<file path="src/rtl/disp_pkg.sv">
// Shared constants for the 4-digit display scanner and the one-hot digit-select helper.
package disp_pkg;
  localparam int NDIG    = 4;
  localparam int DIV_SYN = 50000;
  localparam int DIV_SIM = 4;

  function automatic logic [NDIG-1:0] digit_onehot(input logic [1:0] idx);
    digit_onehot = NDIG'(1) << idx;
  endfunction
endpackage

</file>
<file path="src/rtl/disp_scan.sv">
// Time-multiplexed 4-digit scanner: prescaled digit stepping, frame-aligned word commit,
// and leading-zero blanking ahead of the 7-segment decoder.
module disp_scan
  import disp_pkg::*;
#(
  parameter int DIV = DIV_SYN
) (
  input  logic            clk,
  input  logic            rst_n,
  input  logic [15:0]     data_in,
  input  logic [NDIG-1:0] dp_in,
  input  logic            load,
  input  logic            blank_lz,
  output logic            w,
  output logic            x,
  output logic            y,
  output logic            z,
  output logic            dp,
  output logic [NDIG-1:0] digit_sel,
  output logic            pending
);

  localparam int            CW      = $clog2(DIV);
  localparam logic [CW-1:0] CNT_MAX = CW'(DIV - 1);

  logic [CW-1:0]   cnt;
  logic [1:0]      idx;
  logic            tick;
  logic            wrap;
  logic [15:0]     active;
  logic [15:0]     pend;
  logic [NDIG-1:0] active_dp;
  logic [NDIG-1:0] pend_dp;
  logic [NDIG-1:0] lz_mask;
  logic            blanked;

  assign tick = (cnt == CNT_MAX);
  assign wrap = tick && (idx == 2'd3);

  always_ff @(posedge clk or negedge rst_n) begin
    if (!rst_n) begin
      cnt <= '0;
      idx <= 2'd0;
    end else if (tick) begin
      cnt <= '0;
      idx <= idx + 2'd1;
    end else begin
      cnt <= cnt + CW'(1);
    end
  end

  // A load landing on the wrap edge goes straight to the display and drops any staged word.
  always_ff @(posedge clk or negedge rst_n) begin
    if (!rst_n) begin
      active    <= '0;
      active_dp <= '0;
      pend      <= '0;
      pend_dp   <= '0;
      pending   <= 1'b0;
    end else if (load && wrap) begin
      active    <= data_in;
      active_dp <= dp_in;
      pending   <= 1'b0;
    end else if (load) begin
      pend      <= data_in;
      pend_dp   <= dp_in;
      pending   <= 1'b1;
    end else if (wrap && pending) begin
      active    <= pend;
      active_dp <= pend_dp;
      pending   <= 1'b0;
    end
  end

  always_comb begin
    lz_mask    = '0;
    lz_mask[3] = (active[15:12] == 4'h0);
    lz_mask[2] = lz_mask[3] && (active[11:8] == 4'h0);
    lz_mask[1] = lz_mask[2] && (active[7:4] == 4'h0);
  end

  assign blanked = blank_lz && lz_mask[idx];

  always_comb begin
    {w, x, y, z} = 4'h0;
    dp           = 1'b0;
    digit_sel    = '0;
    if (!blanked) begin
      {w, x, y, z} = active[{idx, 2'b00} +: 4];
      dp           = active_dp[idx];
      digit_sel    = digit_onehot(idx);
    end
  end

endmodule

</file>
<file path="config.mk">
export PLATFORM = asap7
export DESIGN_NAME = disp_scan
export DESIGN_NICKNAME = d
export VERILOG_FILES = /design/src/rtl/disp_pkg.sv /design/src/rtl/disp_scan.sv
export SDC_FILE = /design/constraint.sdc
export NUM_CORES = 1
export LEC_CHECK = 0
export BUFFER_PORTS_ARGS = -buffer_cell BUFx2_ASAP7_75t_R
export CAP_MARGIN = 20
export CORE_MARGIN = 1
export CORE_UTILIZATION = 50
export CORNER = TC
export DETAILED_ROUTE_END_ITERATION = 10
export PLACE_DENSITY = 0.71
export SLEW_MARGIN = 20
export SYNTH_ARGS = -nofsm -noshare
export SYNTH_HDL_FRONTEND = slang
export SYNTH_SLANG_ARGS = --single-unit
export TNS_END_PERCENT = 30
</file>
<file path="constraint.sdc">
# times in ps, capacitances in fF
create_clock -name clk -period 900 [get_ports clk]
set_clock_uncertainty 20 [all_clocks]
set_input_delay 180 -clock clk [delete_from_list [all_inputs] [get_ports clk]]
set_output_delay 180 -clock clk [all_outputs]
set_load 0.5 [all_outputs]
</file>
==> results of run 1 <==
[final cells by class]
cell class	count	share of cell area, %
timing repair buffer	37	5.571
clock buffer	15	3.224
inverter	24	2.036
multi-input combinational	172	36.93
tap	68	3.846
sequential	59	43.38
tie	59	5.006
[registers in the layout, indices dropped and copies added, names as in the netlist]
register,count
active,16
active_dp,4
cnt,16
idx,2
pend,16
pend_dp,4
pending,1
[worst paths after layout]
kind	startpoint	endpoint	slack, ps	depth (start not counted)
worst min register to register	active[0]	active[0]	34	1
worst max-delay path	idx[0]	dp	309	6
min in group asynchronous	rst_n	pend[8]	122	2
worst min-delay path	active[0]	active[0]	34	1
max in group asynchronous	rst_n	cnt[11]	669	2
worst max register to register	cnt[0]	pend[15]	481	6
[cell usage in the layout (no fill, tap or decap), types with 2 or more instances in the layout]
cell	count
DFFASRHQNx1	59
TIEHIx1	59
BUFx2	43
OAI22x1	36
NAND2x1	31
INVx1	24
OA21x2	22
OAI21x1	10
OR2x2	9
AND2x2	9
AND3x1	8
OR4x1	7
AO21x1	7
OR3x1	6
OA211x2	6
XNOR2x2	5
AOI21x1	3
XOR2x2	3
BUFx8	3
AND5x1	2
AND4x1	2
BUFx10	2
BUFx6f	2
BUFx3	2
[logic make-up after synthesis]
group                  Yosys count
other                            1
XOR/XNOR                         8
buffers and inverters           41
AND/OR/NAND/NOR                 79
flip-flops                      59
AO/OA/AOI/OAI                   85
[stage by stage]
stage               instance area [µm²]  power [mW]  setup WS [ps]  std cells  util, %
floorplan                         46.73     0.07544          415.7        331        -
global placement                  49.60     0.07879          380.1        417    57.84
detailed placement                49.60     0.07900          378.6        417    57.84
CTS                               51.26      0.1350          308.4        432    59.78
global route                      51.55      0.1385          290.4        434    60.12
finish                            51.55      0.1344          308.6        434    60.12
[per-layer routing]
| metal | up-vias | global-route usage (%) |
|---|---|---|
| M4 | 24 | 2.194 |
| M5 | 0 | 3.234 |
| M6 | 0 | 0 |
| M3 | 155 | 13.19 |
| M2 | 1596 | 18.02 |
| M7 | - | 0 |
| M1 | 1071 | - |
[report_power, final]
group / switching, mW / total [mW] / internal, mW / leakage (nW)
clock: 0.0259 / 0.0573 / 0.0313 / 2.01
sequential: 0.00174 / 0.0625 / 0.0608 / 10.6
combinational: 0.00877 / 0.0146 / 0.00583 / 26.3
==> flow_metrics.tcl, run 1 <==
set metrics [dict create \
    synth.area.top_cells "DFFASRHQNx1, OAI22x1, NAND2x1" \
    relSlewSlack_pct 32.68 \
    cp_num_buf_inv 3 \
    start_util_pct 51.53 \
    timing.final.setup_violations 0 \
    hold_viol 0 \
    dp_hpwl_um 536.5 \
    first_pass_iters 3 \
    yosys.area_share.adder_pct 0 \
    max_stage_delay_ps 124 \
    row_count 34 \
    wl_m4_um 63 \
    drive_gt1_share_pct 29.51 \
    grt_usage_pct 7.384 \
    ys_types 28 \
    yosys-top-cells-count "DFFASRHQNx1, OAI22x1, NAND2x1" \
    synth_largest_area_cell "DFFASRHQNx1" \
    synth.avg_cell_area_um2 0.1619 \
    leakage_nw 38.88 \
    ff_latch_area_um2 22.37 \
    postCtsResizedCells 0 \
    max_freq_mhz 1691 \
    synth_compound_area_share_pct 23.69 \
    clk_pin_slew_ps 29 \
    diodes 0 \
    post-route-min-period_ps 591.4 \
    wl_m2_um 307 \
    ys_seq_elements 59 \
    ctsHoldBuffers 0 \
    crit_family "flip-flops" \
    grt.overflow.total 0 \
    die_h_um 11.40 \
    worst_setup_path_start_kind "flop" \
    synth_xor_area_share_pct 2.903 \
    coreArea_um2 85.76 \
    synth_comb_area_leader "compound AO/OA/AOI/OAI gates" \
    multi_input_area_um2 19.04 \
    ys_warn_count 1 \
    vias_per_cell 6.558 \
    wirelength_um 744 \
    drcViolationCount 0 \
    route.m3.wl_um 345 \
    cts_sinks 59 \
    seq_area_frac_synth_pct 50.61 \
    cts_setup_buffers 0 \
    synth_top_cell_area_share_pct 50.61 \
    synthSimpleGateAreaFrac_pct 16.50 \
    die_x_um 11.40 \
    slowest_stage "DFFASRHQNx1" \
    clk_latency_ps 61 \
    setup-tns-final_ps 0 \
    antenna_left 0 \
    dr.first_iter.drc_count 101 \
    worstPathRequired_ps 700 \
    rsz0062_at_grt "false" \
    grt_max_degree 60 \
    irDropWorstVdd_mv 0.7463 \
    max-cap-violations 0 \
    report.final.slew_viol_count 0 \
    cts_tree "built" \
    endpoint_kind "output pin" \
    criticalPathCategory "reg2out" \
    io-pin-count 34 \
    fin_crit_sh_pct 65.71 \
    root_buffer "BUFx2" \
    vias 2846 \
    portBuffers 33 \
    tightest_slew_ps 215.4 \
    synthFlopType "DFFASRHQNx1" \
    outcome "completed" \
    crit_top_cell "INVx1" \
    yosysMostFrequentCell "DFFASRHQNx1" \
    cts_buffer_depth 2 \
    syn_to_final_growth_pct 16.66 \
    syn_area_um2 44.19 \
    die_area_um2 130.0 \
    final_nets 386 \
    fill_cells 484 \
    hold_ws_ps 33.63 \
    crit_fanout 21 \
    finalWeightedCongestion 0.5087 \
    top_layer "M5" \
    arrival_ps 391 \
    first_global_vias 2656 \
    cts-buffers-inserted 9 \
    async_flop_share_pct 100.0 \
    path_cells "INVx1, AND5x1, INVx1, AO221x1, OA21x2, BUFx2" \
    p_per_area_nw_per_um2 2607 \
    hold_path_class "reg2reg" \
    grt_pass1_wl_mm 1.259 \
    syn_inst 273 \
    cts_max_level 3 \
    wl_per_cell_um 1.714 \
]
Note: power is estimated with default switching activity, not from simulation.
==> run 2: changes to the inputs <==
--- a/config.mk
+++ b/config.mk
@@ -11,7 +11,7 @@
 export CORE_UTILIZATION = 50
 export CORNER = TC
 export DETAILED_ROUTE_END_ITERATION = 10
-export PLACE_DENSITY = 0.71
+export PLACE_DENSITY = 0.74
 export SLEW_MARGIN = 20
 export SYNTH_ARGS = -nofsm -noshare
 export SYNTH_HDL_FRONTEND = slang
==> constraint.sdc (replaced) <==
# times in ps, capacitances in fF
create_clock -name clk -period 476 [get_ports clk]
set_clock_uncertainty 20 [all_clocks]
set_input_delay 95.2 -clock clk [delete_from_list [all_inputs] [get_ports clk]]
set_output_delay 95.2 -clock clk [all_outputs]
set_load 0.5 [all_outputs]
==> run 2 against run 1 <==
Against the previous run:
- design area rose by 1.4%
- register-to-register slack got worse by 390 ps
- global-route usage fell by 0.32 points
- count of clock-buffer cells in the layout fell by 1
- die area did not move
- combinational power rose by 110%
- highest routed layer unchanged
- flip-flop and latch count did not move
- routed wire length fell by 0.94%
- worst setup slack got worse by 240 ps
==> flow_metrics.tcl, run 2 (same netlist as run 1, synthesis figures left out) <==
set metrics [dict create \
    first_global_vias 2559 \
    route.m3.wl_um 321 \
    final_nets 390 \
    antenna_left 0 \
    report.final.slew_viol_count 0 \
    worstPathRequired_ps 361 \
    ctsHoldBuffers 0 \
    die_x_um 11.40 \
    vias 2915 \
    outcome "completed" \
    cts_sinks 59 \
    wirelength_um 737 \
    root_buffer "BUFx2" \
    endpoint_kind "output pin" \
    drive_gt1_share_pct 30.46 \
    dr.first_iter.drc_count 84 \
    cts_setup_buffers 0 \
    max_freq_mhz 2437 \
    relSlewSlack_pct 68.50 \
    startpoint "idx[0]" \
    cts_max_level 3 \
    grt.overflow.total 0 \
    dp_worst_setup_slack_ps 96.62 \
    hold_ws_ps 16.43 \
    pwr-share-comb_pct 11.7 \
    placed_cells 419 \
    irDropWorstVdd_mv 1.208 \
    cts_buffer_depth 2 \
    timing.final.setup_violations 0 \
    drcViolationCount 0 \
    first_pass_iters 3 \
    io-pin-count 34 \
    hold_path_class "in2async" \
    crit_family "flip-flops" \
    vias_per_cell 6.640 \
    final_cell_mix "DFFASRHQNx1, TIEHIx1, BUFx2" \
    reg2reg_from "cnt[0]" \
    p_seq_share_pct 46.0 \
    postCtsResizedCells 0 \
    clk_pin_slew_ps 30 \
    dp_hpwl_um 536.9 \
    post-route-min-period_ps 410.3 \
    wl_m4_um 72 \
    worst_setup_path_start_kind "flop" \
    hold_viol 0 \
    arrival_ps 295 \
    grt_pass1_wl_mm 1.225 \
    layoutNonFillerInstCount 439 \
    start_util_pct 51.53 \
    clockPowerShare_pct 42.3 \
    die_h_um 11.40 \
    tightest_slew_ps 100.8 \
    p_per_area_nw_per_um2 4907 \
    portBuffers 33 \
    cts_tree "built" \
    crit_top_cell "INVx1" \
    cp_num_buf_inv 3 \
    syn_to_final_growth_pct 18.31 \
    max_stage_delay_ps 65 \
    switchingPower_mw 0.07319 \
    row_count 34 \
    coreArea_um2 85.76 \
    clk_latency_ps 61 \
    finalWeightedCongestion 0.5101 \
    setup-tns-final_ps 0 \
    wl_m2_um 321 \
    max-cap-violations 0 \
    leakage_nw 39.75 \
    path_cells "INVx1, AND5x1, INVx1, AO221x1, OA21x2, BUFx2" \
    fill_cells 458 \
    criticalPathCategory "reg2out" \
    grt_usage_pct 7.067 \
    worst_slack_ps 65.71 \
    reg_top3 "active: 16 flops, cnt: 16 flops, pend: 16 flops" \
    fin_crit_sh_pct 86.20 \
    p_sw_share_pct 28.52 \
    p_int_mw 0.1834 \
    r2r_slack_ps 89 \
    wl_per_cell_um 1.679 \
    crit_fanout 7 \
    cts-buffers-inserted 9 \
    diodes 0 \
    slowest_stage "DFFASRHQNx1" \
    grt_max_degree 60 \
    top_layer "M5" \
    die_area_um2 130.0 \
    rsz0062_at_grt "false" \
]
-- run 2: cell count changes in the layout (fill, tap and decap cells not counted), moves of 2 or more --
cell,delta
BUFx10,+2
BUFx6f,-2
BUFx3,+2
BUFx8,-2
-- run 2: path summary, 6_finish.rpt --
| check | cells past startpoint | end |
|---|---|---|
| worst max-delay path | 6 | dp |
| worst min-delay path | 2 | pend[9] |
| worst max register to register | 5 | active[3] |
| worst min register to register | 1 | active[0] |
| max in group asynchronous | 5 | active_dp[0] |
| min in group clk | 3 | pend[13] |
-- run 2: area by class of cell --
cell class / instances / area, µm² / share of cell area [%]
sequential: 59 / 22.37 / 42.78
multi-input combinational: 172 / 19.04 / 36.42
timing repair buffer: 41 / 3.587 / 6.860
tie: 59 / 2.581 / 4.936
tap: 68 / 1.983 / 3.793
clock buffer: 14 / 1.516 / 2.900
inverter: 24 / 1.050 / 2.008
clock inverter: 2 / 0.1604 / 0.3067
-- run 2: power by group through the flow --
stage	Combinational, mW	Clock, mW	Sequential (mW)
final	0.0300	0.109	0.118
after global routing	0.0317	0.114	0.118
after CTS	0.0278	0.110	0.118
after detailed placement	0.0277	0	0.122
after global placement	0.0276	0	0.122
after floorplan	0.0213	0	0.121
-- run 2: stage by stage --
stage | area, µm² | util, % | power, mW
floorplan | 46.73 | - | 0.1426
global placement | 49.78 | 58.04 | 0.1492
detailed placement | 49.78 | 58.04 | 0.1496
CTS | 51.45 | 60.00 | 0.2555
global route | 52.28 | 60.97 | 0.2639
finish | 52.28 | 60.97 | 0.2566
-- run 2: layer usage --
metal,GRT usage (%),up-vias
M7,0,-
M6,0,0
M5,2.394,0
M4,2.585,20
M3,11.16,173
M2,19.25,1642
M1,-,1080
==> run 3: changes to the inputs <==
--- a/config.mk
+++ b/config.mk
@@ -7,11 +7,13 @@
 export LEC_CHECK = 0
 export BUFFER_PORTS_ARGS = -buffer_cell BUFx2_ASAP7_75t_R
 export CAP_MARGIN = 20
+export CELL_PAD_IN_SITES_DETAIL_PLACEMENT = 1
+export CELL_PAD_IN_SITES_GLOBAL_PLACEMENT = 1
 export CORE_MARGIN = 1
-export CORE_UTILIZATION = 50
+export CORE_UTILIZATION = 44
 export CORNER = TC
 export DETAILED_ROUTE_END_ITERATION = 10
-export PLACE_DENSITY = 0.74
+export PLACE_DENSITY_LB_ADDON = 0.1
 export SLEW_MARGIN = 20
 export SYNTH_ARGS = -nofsm -noshare
 export SYNTH_HDL_FRONTEND = slang
==> run 3 against run 2 <==
Against the previous run:
- worst setup slack got worse by 1.9 ps
- cell count is the same
- maximum frequency is 0.45% lower
- via count decreased by 0.31%
- non-clock buffer count fell by 3
- critical endpoint unchanged
- largest cell class unchanged
- combinational power shrank 5%
- highest routed layer unchanged
==> flow_metrics.tcl, run 3 (same netlist as run 1, synthesis figures left out) <==
set metrics [dict create \
    ctsHoldBuffers 0 \
    leakage_nw 38.49 \
    dp_hpwl_um 609.6 \
    drive_gt1_share_pct 29.70 \
    crit_fanout 7 \
    vias 2906 \
    fin_crit_sh_pct 86.58 \
    max-cap-violations 0 \
    worst_slack_ps 63.86 \
    rsz0062_at_grt "false" \
    clk_pin_slew_ps 29 \
    grt.overflow.total 0 \
    syn_to_final_growth_pct 16.69 \
    root_buffer "BUFx2" \
    wirelength_um 828 \
    cts-buffers-inserted 9 \
    diodes 0 \
    vias_per_cell 6.620 \
    max_freq_mhz 2426 \
    postCtsResizedCells 0 \
    hold_viol 0 \
    clk_latency_ps 60 \
    place_area_um2 49.98 \
    final_area_um2 51.57 \
    wl_per_cell_um 1.886 \
    first_global_vias 2673 \
    worstPathRequired_ps 361 \
    cts_buffer_depth 2 \
    die_area_um2 144.5 \
    antenna_left 0 \
    portBuffers 33 \
    coreArea_um2 97.10 \
    report.final.slew_viol_count 0 \
    reg_top3 "active: 16 flops, cnt: 16 flops, pend: 16 flops" \
    outcome "completed" \
    worst_setup_path_start_kind "flop" \
    cts_sinks 59 \
    power_mw 0.2520 \
    dr.first_iter.drc_count 116 \
    tightest_slew_ps 197.5 \
    cts_setup_buffers 0 \
    die_h_um 12.02 \
    grt_pass1_wl_mm 1.350 \
    layoutNonFillerInstCount 439 \
    cts_tree "built" \
    irDropWorstVdd_mv 1.528 \
    hold_path_class "in2reg" \
    final_cell_mix "DFFASRHQNx1, TIEHIx1, BUFx2" \
    drcViolationCount 0 \
    post-route-util_pct 53.11 \
    relSlewSlack_pct 38.29 \
    arrival_ps 297 \
    first_pass_iters 4 \
    endpoint_kind "output pin" \
    placed_cells 424 \
    grt_usage_pct 7.202 \
    dp_worst_setup_slack_ps 88.70 \
    io-pin-count 34 \
    post-route-min-period_ps 412.1 \
    criticalPathCategory "reg2out" \
    cts_max_level 3 \
    finalWeightedCongestion 0.5309 \
    setup-tns-final_ps 0 \
    timing.final.setup_violations 0 \
    die_x_um 12.02 \
    start_util_pct 45.51 \
    row_count 36 \
    p_per_area_nw_per_um2 4887 \
    final_nets 387 \
    hold_ws_ps 34.27 \
    grt_max_degree 45 \
]
-- run 3: worst max-delay path: stages, from the launching register on --
cell	delay (ps)
DFFASRHQNx1	65
INVx1	40
AND5x1	48
INVx1	8
AO221x1	36
OA21x2	21
BUFx2	18
-- run 3: final cells by class --
type / instances / area, µm²
tie cells: 59 / 2.581
flip-flops and latches: 59 / 22.37
clock buffers: 15 / 1.589
inverters: 24 / 1.050
well taps: 72 / 2.100
repair buffers: 38 / 2.843
multi-input cells: 172 / 19.04
fillers: 648 / 45.53
-- run 3: metal layers --
| metal | track usage, % | wire length [µm] | up-vias |
|---|---|---|---|
| M1 | - | - | 1073 |
| M2 | 19.47 | 382 | 1669 |
| M3 | 12.07 | 361 | 142 |
| M4 | 1.738 | 60 | 22 |
| M5 | 2.497 | 23 | 0 |
| M6 | 0 | 0 | 0 |
| M7 | 0 | 0 | - |
-- run 3: final timing paths --
kind / startpoint / to / slack [ps] / cells after the start
worst max-delay path: idx[0] / dp / 64 / 6
worst min-delay path: data_in[0] / pend[0] / 34 / 2
max in group asynchronous: rst_n / pending / 284 / 2
worst min register to register: active[0] / active[0] / 34 / 1
worst max register to register: cnt[0] / pend[0] / 83 / 6
min in group asynchronous: rst_n / pend[9] / 45 / 1
-- run 3: power breakdown --
part           internal [mW]  switching (mW)
registers              0.115         0.00327
logic                 0.0112          0.0173
clock network         0.0561          0.0494
total                  0.182          0.0699
